===== src/rtl/uart_tx_arbiter.sv =====
// Shares one uart_tx serializer among N_CH byte-stream requesters.
// Round-robin, frame-granular grants with packet lock, burst cap, abort relay and watchdog.
module uart_tx_arbiter #(
    parameter int unsigned N_CH         = 4,
    parameter int unsigned DATA_WIDTH   = 8,
    parameter int unsigned MAX_BURST    = 16,
    parameter int unsigned WDOG_CYCLES  = 65535,
    parameter int unsigned GUARD_CYCLES = 2
) (
    input  logic                         clk_i,
    input  logic                         rst_i,
    input  logic [N_CH-1:0]              ch_valid_i,
    input  logic [N_CH*DATA_WIDTH-1:0]   ch_data_i,
    input  logic [N_CH-1:0]              ch_last_i,
    input  logic [N_CH-1:0]              ch_abort_i,
    output logic [N_CH-1:0]              ch_pop_o,
    output logic [N_CH-1:0]              ch_done_o,
    output logic [N_CH-1:0]              ch_err_o,
    output logic [DATA_WIDTH-1:0]        tx_data_in_o,
    output logic                         tx_data_valid_o,
    output logic                         tx_fifo_empty_o,
    output logic                         tx_abort_o,
    input  logic                         tx_data_read_i,
    input  logic                         tx_busy_i,
    input  logic                         tx_error_i,
    input  logic                         tx_underrun_i,
    output logic                         gnt_valid_o,
    output logic [$clog2(N_CH)-1:0]      gnt_id_o
);

    localparam int unsigned GID_W   = $clog2(N_CH);
    localparam int unsigned BURST_W = $clog2(MAX_BURST + 1);
    localparam int unsigned WDOG_W  = $clog2(WDOG_CYCLES + 1);
    localparam int unsigned GUARD_W = $clog2(GUARD_CYCLES + 1);

    localparam logic [GID_W-1:0]   GID_LAST   = GID_W'(N_CH - 1);
    localparam logic [BURST_W-1:0] BURST_LAST = BURST_W'(MAX_BURST - 1);
    localparam logic [WDOG_W-1:0]  WDOG_LAST  = WDOG_W'(WDOG_CYCLES - 1);
    localparam logic [GUARD_W-1:0] GUARD_LAST = GUARD_W'(GUARD_CYCLES - 1);

    typedef enum logic [2:0] {
        S_IDLE,
        S_SEND,
        S_WAIT_DONE,
        S_ABORT,
        S_GUARD
    } state_e;

    state_e              state_q, state_d;
    logic [GID_W-1:0]    gnt_q, gnt_d;
    logic [GID_W-1:0]    rr_q, rr_d;
    logic [BURST_W-1:0]  burst_q, burst_d;
    logic [WDOG_W-1:0]   wdog_q, wdog_d;
    logic [GUARD_W-1:0]  guard_q, guard_d;
    logic                err_q, err_d;
    logic                last_q, last_d;
    logic [N_CH-1:0]     done_q, done_d;
    logic [N_CH-1:0]     errp_q, errp_d;

    logic                abort_gnt;
    logic                err_now;
    logic [N_CH-1:0]     gnt_onehot;

    // First valid channel at or above ptr, wrapping modulo N_CH.
    function automatic logic [GID_W-1:0] rr_pick(input logic [N_CH-1:0] v,
                                                 input logic [GID_W-1:0] ptr);
        logic [GID_W-1:0] sel;
        logic             found;
        int unsigned      idx;
        sel   = '0;
        found = 1'b0;
        for (int unsigned i = 0; i < N_CH; i++) begin
            idx = (32'(ptr) + i) % N_CH;
            if (!found && v[GID_W'(idx)]) begin
                sel   = GID_W'(idx);
                found = 1'b1;
            end
        end
        return sel;
    endfunction

    assign abort_gnt  = ch_abort_i[gnt_q];
    assign gnt_onehot = N_CH'(1) << gnt_q;
    assign err_now    = err_q | ((state_q != S_IDLE) & (tx_error_i | tx_underrun_i));

    always_comb begin
        state_d = state_q;
        gnt_d   = gnt_q;
        rr_d    = rr_q;
        burst_d = burst_q;
        wdog_d  = wdog_q;
        guard_d = guard_q;
        last_d  = last_q;
        err_d   = err_now;
        done_d  = '0;
        errp_d  = '0;
        case (state_q)
            S_IDLE: begin
                if (|ch_valid_i) begin
                    gnt_d   = rr_pick(ch_valid_i, rr_q);
                    burst_d = '0;
                    state_d = S_SEND;
                end
            end
            S_SEND: begin
                // A pop in the same cycle as an abort is still honoured.
                if (tx_data_read_i) begin
                    last_d  = ch_last_i[gnt_q];
                    wdog_d  = '0;
                    state_d = abort_gnt ? S_ABORT : S_WAIT_DONE;
                end else if (abort_gnt) begin
                    state_d = S_ABORT;
                end
            end
            S_WAIT_DONE: begin
                wdog_d = wdog_q + WDOG_W'(1);
                if (abort_gnt || (wdog_q == WDOG_LAST)) begin
                    state_d = S_ABORT;
                end else if (!tx_busy_i) begin
                    guard_d = '0;
                    state_d = S_GUARD;
                end
            end
            S_ABORT: begin
                err_d = 1'b1;
                if (!tx_busy_i) begin
                    guard_d = '0;
                    state_d = S_GUARD;
                end
            end
            S_GUARD: begin
                guard_d = guard_q + GUARD_W'(1);
                if (guard_q == GUARD_LAST) begin
                    if (err_now) errp_d = gnt_onehot;
                    else         done_d = gnt_onehot;
                    err_d = 1'b0;
                    if (!err_now && !last_q && (burst_q < BURST_LAST) && ch_valid_i[gnt_q]) begin
                        burst_d = burst_q + BURST_W'(1);
                        state_d = S_SEND;
                    end else begin
                        rr_d    = (gnt_q == GID_LAST) ? '0 : gnt_q + GID_W'(1);
                        state_d = S_IDLE;
                    end
                end
            end
            default: state_d = S_IDLE;
        endcase
    end

    always_ff @(posedge clk_i) begin
        if (rst_i) begin
            state_q <= S_IDLE;
            gnt_q   <= '0;
            rr_q    <= '0;
            burst_q <= '0;
            wdog_q  <= '0;
            guard_q <= '0;
            err_q   <= 1'b0;
            last_q  <= 1'b0;
            done_q  <= '0;
            errp_q  <= '0;
        end else begin
            state_q <= state_d;
            gnt_q   <= gnt_d;
            rr_q    <= rr_d;
            burst_q <= burst_d;
            wdog_q  <= wdog_d;
            guard_q <= guard_d;
            err_q   <= err_d;
            last_q  <= last_d;
            done_q  <= done_d;
            errp_q  <= errp_d;
        end
    end

    // Pop must coincide with the serializer's read strobe, so it is decoded in-cycle.
    assign ch_pop_o        = (state_q == S_SEND && tx_data_read_i) ? gnt_onehot : '0;
    assign ch_done_o       = done_q;
    assign ch_err_o        = errp_q;
    assign tx_data_valid_o = (state_q == S_SEND);
    assign tx_data_in_o    = (state_q == S_SEND) ? ch_data_i[32'(gnt_q)*DATA_WIDTH +: DATA_WIDTH] : '0;
    assign tx_fifo_empty_o = (state_q == S_IDLE) & ~|ch_valid_i;
    assign tx_abort_o      = (state_q == S_ABORT);
    assign gnt_valid_o     = (state_q != S_IDLE);
    assign gnt_id_o        = gnt_q;

endmodule


===== config.mk =====
export PLATFORM = ihp-sg13g2
export DESIGN_NAME = uart_tx_arbiter
export DESIGN_NICKNAME = d
export VERILOG_FILES = /design/src/rtl/uart_tx_arbiter.sv
export SDC_FILE = /design/constraint.sdc
export NUM_CORES = 1
export LEC_CHECK = 0
export ABC_CLOCK_PERIOD_IN_PS = 1300
export BUFFER_PORTS_ARGS = -buffer_cell sg13g2_buf_2
export CAP_MARGIN = 20
export CORE_UTILIZATION = 40
export CTS_BUF_LIST = sg13g2_buf_2 sg13g2_buf_4 sg13g2_buf_8
export DETAILED_ROUTE_END_ITERATION = 12
export PLACE_DENSITY = 0.59
export SKIP_CTS_REPAIR_TIMING = 1
export SLEW_MARGIN = 5
export SYNTH_ARGS = -nofsm -noshare
export SYNTH_HDL_FRONTEND = slang
export SYNTH_SLANG_ARGS = --single-unit

===== constraint.sdc =====
create_clock -name clk_i -period 1.3 [get_ports clk_i]
set_input_delay 0.195 -clock clk_i [delete_from_list [all_inputs] [get_ports clk_i]]
set_output_delay 0.195 -clock clk_i [all_outputs]
set_load 0.02 [all_outputs]

== After elaboration in Yosys (flattened, before gate mapping) ==
Cells that the tools add are included.
Word-level totals
  input port bits: 50
  output and inout port bits: 26
  logic and storage cells: 125
  register bits: 40
Cells by class
  equality and inequality tests: 13
  shift operators: 2
  reductions and logical operators: 29
  multiplexer cells: 50
  magnitude comparators: 6
  add/subtract/negate cells: 7
  bitwise logic cells: 8
Operators with widths (count)
  one-hot mux 16 bit (2 select lines): 1
  indexed part select 32 x 6 -> 8 bit: 1
  2-to-1 mux 1 bit: 19
  2-to-1 mux 3 bit: 6
  adder 16 x 1 -> 16 bit (second input constant): 1
  equality test 16 bit (second input constant): 1
  2-to-1 mux 16 bit: 1
  less-than comparator 2 x 3 -> 1 bit (second input constant): 5
  2-to-1 mux 5 bit: 3
  one-hot mux 3 bit (5 select lines): 1
  binary-select mux 1 bit (select 2 bit): 7
  2-to-1 mux 2 bit: 7
  OR reduction 4 bit: 3
  one-hot mux 5 bit (2 select lines): 1
  2-to-1 mux 8 bit: 1
  inequality test 2 bit (second input constant): 4
  AND reduction 2 bit: 4
  logical AND 1 bit: 7
  adder 2 x 1 -> 2 bit (second input constant): 3
  equality test 3 x 2 -> 1 bit (second input constant): 2
  logical NOT 1 bit: 6
  one-hot mux 2 bit (3 select lines): 1
  AND reduction 3 bit: 2
  nonzero test 3 bit: 2
  other kinds (19): 26

== Logic depth before layout (Yosys ltp) ==
Gate-level depths: netlist (run 1).
  word-level depth: 18
  gate-level depth with buffers: 7
  gate-level depth less buffers: 5

== Worst setup path after synthesis (run 1) ==
OpenSTA, ideal clock, no wires.
  kind: register to output
  from: register gnt_q[0] (netlist: gnt_id_o[0])
  to: output tx_data_in_o[4]
  path buffers: 2
  stages on the path, launching flop included: 5
  data arrival time: 1.010 ns
  required time: 1.105 ns
  path slack: 0.095 ns
  path through: dfrbpq_1 > buf_4 > buf_1 > mux4_1 > and2_1
Between the ends
  longest elaborated chain between the ends: 2
Ends and longest elaborated chain
  from (decl): RTL line 50  | logic [GID_W-1:0] gnt_q, gnt_d;
  from (signal assigned): RTL line 164  | gnt_q <= gnt_d;
  indexed part select 32 x 6 -> 8 bit: RTL line 181  | assign tx_data_in_o = (state_q == S_SEND) ? ch_data_i[32'(gnt_q)*DATA_WIDTH +: DATA_WIDTH] : '0;
  2-to-1 mux 8 bit: RTL line 181
  to (decl): RTL line 19  | output logic [DATA_WIDTH-1:0] tx_data_in_o,
No other way between the ends.

== Final worst setup path (run 1) ==
  from: register state_q[1]
  to: output tx_data_in_o[2]
Between the ends
  longest elaborated chain between the ends: 2
Ends and longest elaborated chain
  from (decl): RTL line 49  | state_e state_q, state_d;
  from (signal assigned): RTL line 163  | state_q <= state_d;
  equality test 3 x 1 -> 1 bit: RTL line 181
  2-to-1 mux 8 bit: RTL line 181
No other way between the ends.

==> results.md, run 1 <==
* Sequential share of the synthesized area at about two fifths
* Die Y at roughly 140 µm
* Final number of hold-violating endpoints at 0
* CTS tree: built
* Drt pass-1 iters at 6
* I/O pin total at 76
* WL/cell at around 24 µm
* Slew margin rel. at 89.6%
* Core Util, Final at between 50 and 60%
* Initial antenna violation count at 0
* Number of port buffers at 75
* Critical path capture point type: output port
* First-pass GRT wire length at 16300 µm
* Die area at approximately 0.021 mm²
* Syn_area_per_cell at between 15 and 20 µm²
* Clock transition at path regs at around 0.04 ns
* CTS Buffer Depth at 2
* ANT nets after route at 0
* Post-synthesis cell type count at 37
* Initial detailed-routing violation count at roughly 160
* VDD IR-drop max at around 0.0048 V
* Grt ovf at 0
* Insertion delay to the later sink of the worst-skew pair at around 0.22 ns
* R2R setup slack at approximately 0.1 ns
* Synth warnings at 1
* Max-fanout violation count at 0
* Static leakage at between 300 and 400 nW
* Core Area at about 0.011 mm²
* DRC Markers at 0
* Crit-path slowest cell: dfrbpq_2
* Outcome: finished clean
* Initial core utilization at about two fifths
* Setup TNS at 0 ns
* CTS H-tree depth at 3
* TritonCTS buffer count at 9
* Slew Limit Fails at 0
* Startpoint types: flip-flop
* Post-DP HPWL at 8500 µm
* Top cell type's share of synthesized area at 41.8%
* Final Skew at about 0.0043 ns
* Slew @ Worst Pin at approximately 0.26 ns
* Crit path cell chain: buf_2 > nor3_2 > buf_2 > buf_8 > and2_1 > buf_8
* CP peak stage delay at around 0.20 ns
* GRT Total Usage at under 10%
* WP data required at between 1 and 1.5 ns
* Delay-heaviest family, CP: buffers and inverters
* Yosys reg bits at 40
* Vias in the first global route at approximately 2500
* Total power at 0.00299 W
* Max-cap violation count at 0
* Clock sinks at 40
* Crit path buf inv count at 4
* TAP cells at 0
* Fmax at 822 MHz
* Vias per cell at approximately 5.7
* Share of cells above drive strength 1 at 25.4%
* Final net count at approximately 490
* Post-Synthesis Cell Area at ~0.0047 mm²
* Min Tclk post-route at 1.22 ns
* Final Routed Wirelength at roughly 10000 µm
* GP Congestion at roughly 0.56
* Syn Inst Count at 293
* Worst-path fanout max at 8
* Clk root buf: buf_4
* Synth area leaders: dfrbpq_1, mux4_1, a21oi_1, nor2_1, nand2_1
* Diodes inserted at 0
* Largest net degree at the start of global routing at 9
* Via Count at between 2000 and 2500
* Row cnt at 28
* PwrDens at between 400 and 500 mW/mm²
* Area leader, netlist: dfrbpq_1
* Fillers at 690
* P&R area growth vs syn at 28.2%
* Die Width at around 140 µm
* Final setup violation count at 0
* Hold Crit Class: input port to flip-flop
* Final worst-path cycle share at between 90% and 100%
* CP Class: flip-flop to output port
* Arr. time, crit path at roughly 1.0 ns
-- area by class of cell --
cell class / instances / area (µm²) / share of cell area (%)
inverter: 13 / 70.8 / 1.18
sequential: 40 / 1970 / 32.7
timing repair buffer: 116 / 1090 / 18.1
multi-input combinational: 223 / 2470 / 41.0
clock buffer: 9 / 131 / 2.17
tie: 40 / 290 / 4.83
-- Yosys cell counts --
| library cell | n |
|---|---|
| a21o_1 | 6 |
| a21oi_1 | 39 |
| a21oi_2 | 1 |
| a221oi_1 | 2 |
| a22oi_1 | 4 |
| and2_1 | 16 |
| and3_1 | 2 |
| and4_1 | 1 |
| buf_1 | 8 |
| buf_16 | 1 |
| buf_2 | 3 |
| buf_4 | 2 |
| buf_8 | 2 |
| dfrbpq_1 | 40 |
| inv_1 | 13 |
| mux2_1 | 5 |
| mux4_1 | 11 |
| nand2_1 | 21 |
| nand2b_1 | 13 |
| nand3_1 | 13 |
| nand3b_1 | 4 |
| nand4_1 | 8 |
| nor2_1 | 30 |
| nor2_2 | 1 |
| nor2b_1 | 4 |
| nor3_1 | 12 |
| nor4_1 | 4 |
| nor4_2 | 1 |
| o21ai_1 | 16 |
| or2_1 | 2 |
| or3_1 | 2 |
| or3_2 | 1 |
| or4_1 | 1 |
| or4_2 | 1 |
| tiehi | 1 |
| xnor2_1 | 1 |
| xor2_1 | 1 |
-- placed cells by master (no fill, tap or decap), drive strengths merged --
cell,count
nand2b,13
xnor2,1
mux2,5
nor2b,4
a21o,6
and4,1
a221oi,2
nand3,13
nand2,21
nand3b,4
o21ai,16
xor2,1
a22oi,4
dfrbpq,40
and3,2
nor4,5
or2,2
nor2,31
or4,2
nor3,12
nand4,8
tiehi,40
or3,3
mux4,11
a21oi,40
inv,13
and2,16
buf,125
-- registers in the layout, summed over array words and instances (netlist names), 2 cells and up --
signal and count:
burst_q 5, rr_q 2, ch_done_o 4, wdog_q 16
guard_q 2, state_q 3, gnt_id_o 2, ch_err_o 4
-- cell families after synthesis --
group / Yosys count / synth area share (%)
compound gates: 68 / 14.1
buf+inv: 29 / 5.93
simple gates: 137 / 26.5
xor+xnor: 2 / 0.620
flops: 40 / 41.8
mux: 16 / 10.9
other cells: 1 / 0.155
-- per-layer routing --
metal / GRT usage (%) / part of all wire, % / wire length, µm / vias to the layer above
Metal5: 0 / 0.36 / 37 / -
Metal4: 0 / 2.0 / 206 / 6
Metal3: 10.5 / 38 / 3990 / 51
Metal2: 18.5 / 59 / 6180 / 1099
Metal1: - / - / - / 1342
-- power breakdown --
part / internal, W / switching [W]
registers: 0.00171 / 0.0000234
logic: 0.000348 / 0.000383
clock network: 0.000254 / 0.000268
-- stage by stage --
stage / std cells / hold WS [ns] / instance area, µm² / worst slack [ns]
2_1_floorplan: 332 / 0.266 / 4970 / 0.0953
3_3_place_gp: 424 / 0.290 / 5690 / 0.0855
3_5_place_dp: 424 / 0.286 / 5690 / 0.0566
4_1_cts: 433 / 0.176 / 5820 / -0.137
5_1_grt: 441 / 0.155 / 6010 / -0.00497
6_report: 441 / 0.174 / 6010 / 0.0838
-- path summary, 6_finish.rpt --
path	start	endpoint	cells after the start
setup / recovery	state_q[1]$_SDFFE_PP0P_	tx_data_in_o[2]	6
hold / removal	rst_i	last_q$_SDFFE_PP0P_	2
setup reg to reg	state_q[2]$_SDFFE_PP0P_	gnt_id_o[0]$_SDFFE_PP0P_	6
hold reg to reg	burst_q[4]$_SDFFE_PP0P_	burst_q[4]$_SDFFE_PP0P_	1
-- worst register-to-register path, delay by kind of cell (launching register included) --
kind / cells / stage delay, ns
AOI/OAI and AO/OA: 1 / 0.06
buffers and inverters: 1 / 0.11
DFF: 1 / 0.24
and+or+nand+nor: 4 / 0.66
Note: power is estimated with default switching activity, not from simulation.
==> run 2: changes to the inputs <==
--- a/config.mk
+++ b/config.mk
@@ -5,13 +5,13 @@
 export SDC_FILE = /design/constraint.sdc
 export NUM_CORES = 1
 export LEC_CHECK = 0
-export ABC_CLOCK_PERIOD_IN_PS = 1300
 export BUFFER_PORTS_ARGS = -buffer_cell sg13g2_buf_2
 export CAP_MARGIN = 20
-export CORE_UTILIZATION = 40
+export CORE_UTILIZATION = 55
 export CTS_BUF_LIST = sg13g2_buf_2 sg13g2_buf_4 sg13g2_buf_8
 export DETAILED_ROUTE_END_ITERATION = 12
-export PLACE_DENSITY = 0.59
+export PLACE_DENSITY = 0.79
+export SETUP_SLACK_MARGIN = 0.1
 export SKIP_CTS_REPAIR_TIMING = 1
 export SLEW_MARGIN = 5
 export SYNTH_ARGS = -nofsm -noshare
==> run 2 against run 1 <==
  * Worst hold slack got worse by 0.029 ns
  * Global-route usage rose by 1.5 points
  * Sequential cell count unchanged
  * Power is 2.0% higher
  * Largest cell class unchanged
  * Largest power group unchanged
==> results.md, run 2 (synthesized netlist as in run 1, its figures left out) <==
* Outcome: finished clean
* CP Class: flip-flop to output port
* Static leakage at 170 nW
* Post-DP Area at around 0.0057 mm²
* Reg2reg end: burst_q[2]$_SDFFE_PP0P_
* Vias per cell at 5.83
* Post-DP HPWL at 8220 µm
* Min Tclk post-route at between 1 and 1.5 ns
* Top flop regs: wdog_q: 16 flops, burst_q: 5 flops
* CTS H-tree depth at 3
* TritonCTS buffer count at 9
* Clk root buf: buf_4
* Flop pwr share at a little under three fifths
* Total power at around 0.0031 W
* CTS Buffer Depth at 2
* Core Area at 0.00832 mm²
* Crit-path slowest cell: dfrbpq_2
* Hold path cells at 2
* Via Count at 2664
* Share of cells above drive strength 1 at roughly 28%
* Final non-filler cell area at slightly above 0.006 mm²
* Startpoint types: flip-flop
* GP Congestion at ~0.52
* Internal cell power at between 0.002 and 0.0025 W
* Initial antenna violation count at 0
* WL/cell at roughly 23 µm
* R2R setup slack at 0.10 ns
* Insertion delay to the later sink of the worst-skew pair at around 0.22 ns
* Vias in the first global route at approximately 2500
* Net Switching at 0.000694 W
* Largest net degree at the start of global routing at 9
* Sw Share at 22.7%
* First-pass GRT wire length at roughly 16000 µm
* Die area at around 0.016 mm²
* P&R area growth vs syn at 32.3%
* Critical path capture point type: output port
* CTS tree: built
* Hold Path Sink: wdog_q[14]$_SDFFE_PP0P_
* Clk pwr share at about 17%
* Hold path start: rst_i
* Drt pass-1 iters at 4
* DRC Markers at 0
* Final worst-path cycle share at between 90% and 100%
* WP data required at 1.11 ns
* Wire length on Metal2 at 5980 µm
* Hold WS at roughly 0.14 ns
* Metal4 wire len at between 500 and 600 µm
* RSZ-0062 raised after global routing: true
* RR Startpoint: state_q[1]$_SDFFE_PP0P_
* CP peak stage delay at about 0.2 ns
* Final net count at 509
* Biggest register: wdog_q
* Grt ovf at 0
* Metal3 wire len at approximately 4000 µm
* Slew @ Worst Pin at 0.286 ns
* Arr. time, crit path at 1.04 ns
* Hold Crit Class: input port to flip-flop
* Clock sinks at 40
* Final number of hold-violating endpoints at 0
* Diodes inserted at 0
* Gate power share at ~26%
* I/O pin total at 76
* Slew margin rel. at about nine tenths
* Initial detailed-routing violation count at between 150 and 200
* Max-fanout violation count at 0
* GRT Total Usage at 8.56%
* ANT nets after route at 0
* Final Skew at 0.00387 ns
* Commonest non-fill, non-tap cell in the layout: buf_2
* Max-cap violation count at 0
* Final Routed Wirelength at approximately 11000 µm
* Commonest cells after routing, fill and taps aside: buf_2, tiehi, a21oi_1, buf_1, dfrbpq_1
* VDD IR-drop max at 0.00509 V
* Initial core utilization at between 50% and 60%
* Die Width at between 100 and 150 µm
* Row cnt at 24
* Slew Limit Fails at 0
* Fmax at roughly 810 MHz
* Clock transition at path regs at approximately 0.040 ns
* Max FFs per register at 16
* Final setup violation count at 0
* Crit path cell chain: buf_8 > nor3_2 > buf_2 > buf_8 > and2_1 > buf_2
* Number of port buffers at between 70 and 80
* PwrDens at 492 mW/mm²
* Worst-path fanout max at 8
* TAP cells at 0
* Die Y at between 100 and 150 µm
* Reg2reg path depth at 6
-- run 2: cell types whose count changed in the layout (fill, tap and decap cells not counted), sizes merged --
cell / previous run / this run
buf: 125 / 141
-- run 2: area by class of cell --
class,instances,area [µm²]
Timing Repair Buffer,132,1250
Tie cell,40,290
Inverter,13,76.2
Multi-Input combinational cell,223,2480
Sequential cell,40,1970
Fill cell,385,2120
Clock buffer,9,131
-- run 2: routing by layer --
layer / vias up / part of all wire (%) / global-route usage (%)
Metal1: 1376 / - / -
Metal2: 1191 / 56 / 22.3
Metal3: 97 / 38 / 12.9
Metal4: 0 / 5.3 / 0.238
Metal5: - / 0 / 0
-- run 2: worst max path at each step --
stage                                    to  cells past startpoint                     from
global route                tx_data_in_o[2]                      6  state_q[1]$_SDFFE_PP0P_
global placement    burst_q[2]$_SDFFE_PP0P_                      6            ch_valid_i[1]
CTS                         tx_data_in_o[0]                      6  state_q[1]$_SDFFE_PP0P_
floorplan           burst_q[2]$_SDFFE_PP0P_                      7  state_q[1]$_SDFFE_PP0P_
detailed placement  burst_q[2]$_SDFFE_PP0P_                      6            ch_valid_i[1]
finish                      tx_data_in_o[2]                      6  state_q[1]$_SDFFE_PP0P_
-- run 2: through the flow --
| stage | worst slack (ns) | setup TNS (ns) | utilization (%) | std cells |
|---|---|---|---|---|
| 6_report | 0.0602 | 0 | 74.5 | 457 |
| 4_1_cts | -0.119 | -0.983 | 69.5 | 428 |
| 2_1_floorplan | 0.168 | 0 | - | 332 |
| 5_1_grt | -0.0109 | -0.0225 | 74.5 | 457 |
| 3_5_place_dp | 0.0331 | 0 | 68.0 | 419 |
| 3_3_place_gp | 0.0589 | 0 | 68.0 | 419 |
-- run 2: worst max-delay path, delay by kind of cell (launching register included) --
family | cells | cell delay (ns)
AND/OR/NAND/NOR | 2 | 0.21
buffers and inverters | 4 | 0.41
flip-flops | 1 | 0.20
-- run 2: power groups by stage --
stage | logic (W) | clock network (W) | registers [W]
after global placement | 0.000631 | 0 | 0.00176
after global routing | 0.000849 | 0.000584 | 0.00174
after CTS | 0.000644 | 0.000530 | 0.00174
final | 0.000788 | 0.000519 | 0.00174
after detailed placement | 0.000641 | 0 | 0.00176
after floorplan | 0.000464 | 0 | 0.00175
==> run 3: changes to the inputs <==
--- a/config.mk
+++ b/config.mk
@@ -5,12 +5,13 @@
 export SDC_FILE = /design/constraint.sdc
 export NUM_CORES = 1
 export LEC_CHECK = 0
+export ABC_AREA = 1
 export BUFFER_PORTS_ARGS = -buffer_cell sg13g2_buf_2
 export CAP_MARGIN = 20
-export CORE_UTILIZATION = 55
+export CORE_UTILIZATION = 56
 export CTS_BUF_LIST = sg13g2_buf_2 sg13g2_buf_4 sg13g2_buf_8
 export DETAILED_ROUTE_END_ITERATION = 12
-export PLACE_DENSITY = 0.79
+export PLACE_DENSITY = 0.8
 export SETUP_SLACK_MARGIN = 0.1
 export SKIP_CTS_REPAIR_TIMING = 1
 export SLEW_MARGIN = 5
==> run 3 against run 2 <==
  * Design area grew 2.0%
  * Worst hold slack improved by 0.018 ns
  * Cell count grew 16%
  * First-iteration DRC count grew 36%
  * Largest power group unchanged
  * Area after synthesis increased by 4.3%
==> results.md, run 3 <==
* WL/cell at approximately 21 µm
* GP Congestion at roughly 0.46
* Commonest non-fill, non-tap cell in the layout: buf_2
* I/O pin total at 76
* Critical path capture point type: output port
* Clock transition at path regs at about 0.040 ns
* Vias in the first global route at about 2700
* Max FFs per register at 16
* FF/Latch Area at between 0.0015 and 0.002 mm²
* Slew margin rel. at slightly above 90%
* ANT nets after route at 0
* Fillers at between 400 and 500
* Worst-path fanout max at 8
* CTS H-tree depth at 3
* Outcome: finished clean
* WP data required at 1.11 ns
* Leading register cell type out of synthesis: dfrbpq_1
* Hold WS at roughly 0.16 ns
* GR Metal3 Demand/Resource at 11.5%
* Static leakage at about 170 nW
* Min Tclk post-route at ~1.2 ns
* Final non-filler cell area at roughly 0.0063 mm²
* Sequential share of the synthesized area at 40.1%
* Diodes inserted at 0
* RSZ-0062 raised after global routing: true
* Die area at 0.0165 mm²
* TritonCTS buffer count at 9
* Largest net degree at the start of global routing at 9
* Top cell type's share of synthesized area at 40.1%
* PwrDens at 642 mW/mm²
* Max-fanout violation count at 0
* Hold Crit Class: input port to flip-flop
* GRT Max-Usage Layer: Metal2
* Insertion delay to the later sink of the worst-skew pair at approximately 0.22 ns
* Setup TNS at 0 ns
* Area of the multi-input gates at roughly 0.0025 mm²
* Syn_area_per_cell at roughly 13 µm²
* Placed Instances at 500
* P&R area growth vs syn at 29.4%
* Final Non-Filler Cells at between 500 and 600
* Post-Synthesis Cell Area at just under 0.005 mm²
* Post-DP Area at 0.00582 mm²
* Slew Limit Fails at 0
* Metal2 Use GR at roughly a quarter
* Initial core utilization at between 50% and 60%
* Internal cell power at between 0.002 and 0.003 W
* Gate power share at about two fifths
* Area leader, netlist: dfrbpq_1
* Syn Inst Count at ~380
* Vias per cell at 5.48
* TAP cells at 0
* Post-synthesis cell type count at 32
* Clk pwr share at 12.9%
* Initial antenna violation count at 0
* Grt ovf at 0
* Final Routed Wirelength at ~11000 µm
* Initial detailed-routing violation count at around 220
* Share of cells above drive strength 1 at 29.5%
* Slew @ Worst Pin at 0.183 ns
* Arr. time, crit path at 1.05 ns
* Yosys reg bits at 40
* Final net count at roughly 580
* Final setup violation count at 0
* Core Area at 0.00845 mm²
* Commonest cells after routing, fill and taps aside: buf_2, nand2_1, nor2_1, tiehi, inv_1
* Flop pwr share at a little under half
* Number of port buffers at 75
* Post-DP HPWL at slightly below 9000 µm
* GR Util Metal4 at less than 1%
* Via Count at between 2000 and 3000
* CTS tree: built
* Clock sinks at 40
* Max-cap violation count at 0
* Drt pass-1 iters at 5
* Synth warnings at 1
* DRC Markers at 0
* Die Width at roughly 130 µm
* VDD IR-drop max at between 0.005 and 0.006 V
* Synth area leaders: dfrbpq_1, nand2_1, nor2_1, a21oi_1, a22oi_1
* Fmax at ~800 MHz
* Row cnt at 24
* Total power at 0.00406 W
* Most frequent cells after synthesis: nand2_1, nor2_1, inv_1, dfrbpq_1, a21oi_1
* Final number of hold-violating endpoints at 0
* Final worst-path cycle share at between 90% and 100%
* Final Skew at about 0.0070 ns
* GRT Total Usage at between 8 and 9%
* Sw Share at around a third
* Most frequent cell after synthesis: nand2_1
* Startpoint types: flip-flop
* CTS Buffer Depth at 2
* First-pass GRT wire length at 16400 µm
* Clk root buf: buf_4
* CP Class: flip-flop to output port
* Net Switching at 0.00133 W
* Top flop regs: wdog_q: 16 flops, burst_q: 5 flops
* Biggest register: wdog_q
* Die Y at roughly 130 µm
-- run 3: changes by cell type in the layout (fill, tap and decap cells not counted), moves of 9 or more --
cell | previous run | this run
nor2_2 | 4 | 18
nand2_1 | 20 | 73
nor2_1 | 27 | 43
and2_1 | 16 | 1
inv_1 | 12 | 39
a22oi_1 | 4 | 22
mux4_1 | 11 | 0
buf_1 | 38 | 24
nand2b_1 | 12 | 3
nand2_2 | 1 | 23
-- run 3: layout make-up --
class	instances	share of cell area, %
multi-input cells	279	39.9
flip-flops and latches	40	31.2
repair buffers	113	17.4
inverters	48	4.85
tie cells	40	4.59
clock buffers	9	2.07
-- run 3: logic make-up (layout without fill, tap and decap cells) --
logic type	after synthesis	in the layout	share of synthesized area [%]
simple gates	194	194	32.8
xor+xnor	3	3	0.891
buf+inv	58	170	9.21
other cells	1	40	0.149
flops	40	40	40.1
compound gates	82	82	16.8
-- run 3: worst paths after layout --
check	start	endpoint	slack, ns	depth (start not counted)
min	rst_i	wdog_q[11]$_SDFFE_PP0P_	0.16	2
min reg2reg	burst_q[4]$_SDFFE_PP0P_	burst_q[4]$_SDFFE_PP0P_	0.30	1
max	gnt_id_o[1]$_SDFFE_PP0P_	tx_data_in_o[4]	0.06	6
max reg2reg	gnt_id_o[1]$_SDFFE_PP0P_	burst_q[0]$_SDFFE_PP0P_	0.13	10
-- run 3: metal layers --
layer | wire length (µm) | vias to the layer above | part of all wire, %
Metal1 | - | 1537 | -
Metal2 | 6510 | 1254 | 59
Metal3 | 3860 | 110 | 35
Metal4 | 680 | 0 | 6.2
Metal5 | 0 | - | 0
-- run 3: through the flow --
stage / util (%) / setup WS, ns
after floorplan: - / 0.219
after global placement: 68.9 / 0.150
after detailed placement: 68.9 / 0.0689
after CTS: 70.5 / -0.193
after global routing: 74.8 / -0.0250
final: 74.8 / 0.0571
-- run 3: power groups by stage --
stage,clock (W),sequential [W],combinational (W)
2_1_floorplan,0,0.00186,0.000994
3_3_place_gp,0,0.00187,0.00131
3_5_place_dp,0,0.00188,0.00134
4_1_cts,0.000538,0.00185,0.00135
5_1_grt,0.000579,0.00187,0.00183
6_report,0.000525,0.00187,0.00167
-- run 3: critical path, stage by stage (launching register included) --
cell      delay, ns
dfrbpq_2       0.24
buf_8          0.10
nor2_2         0.08
buf_8          0.10
a22oi_1        0.08
a21oi_1        0.10
buf_2          0.12
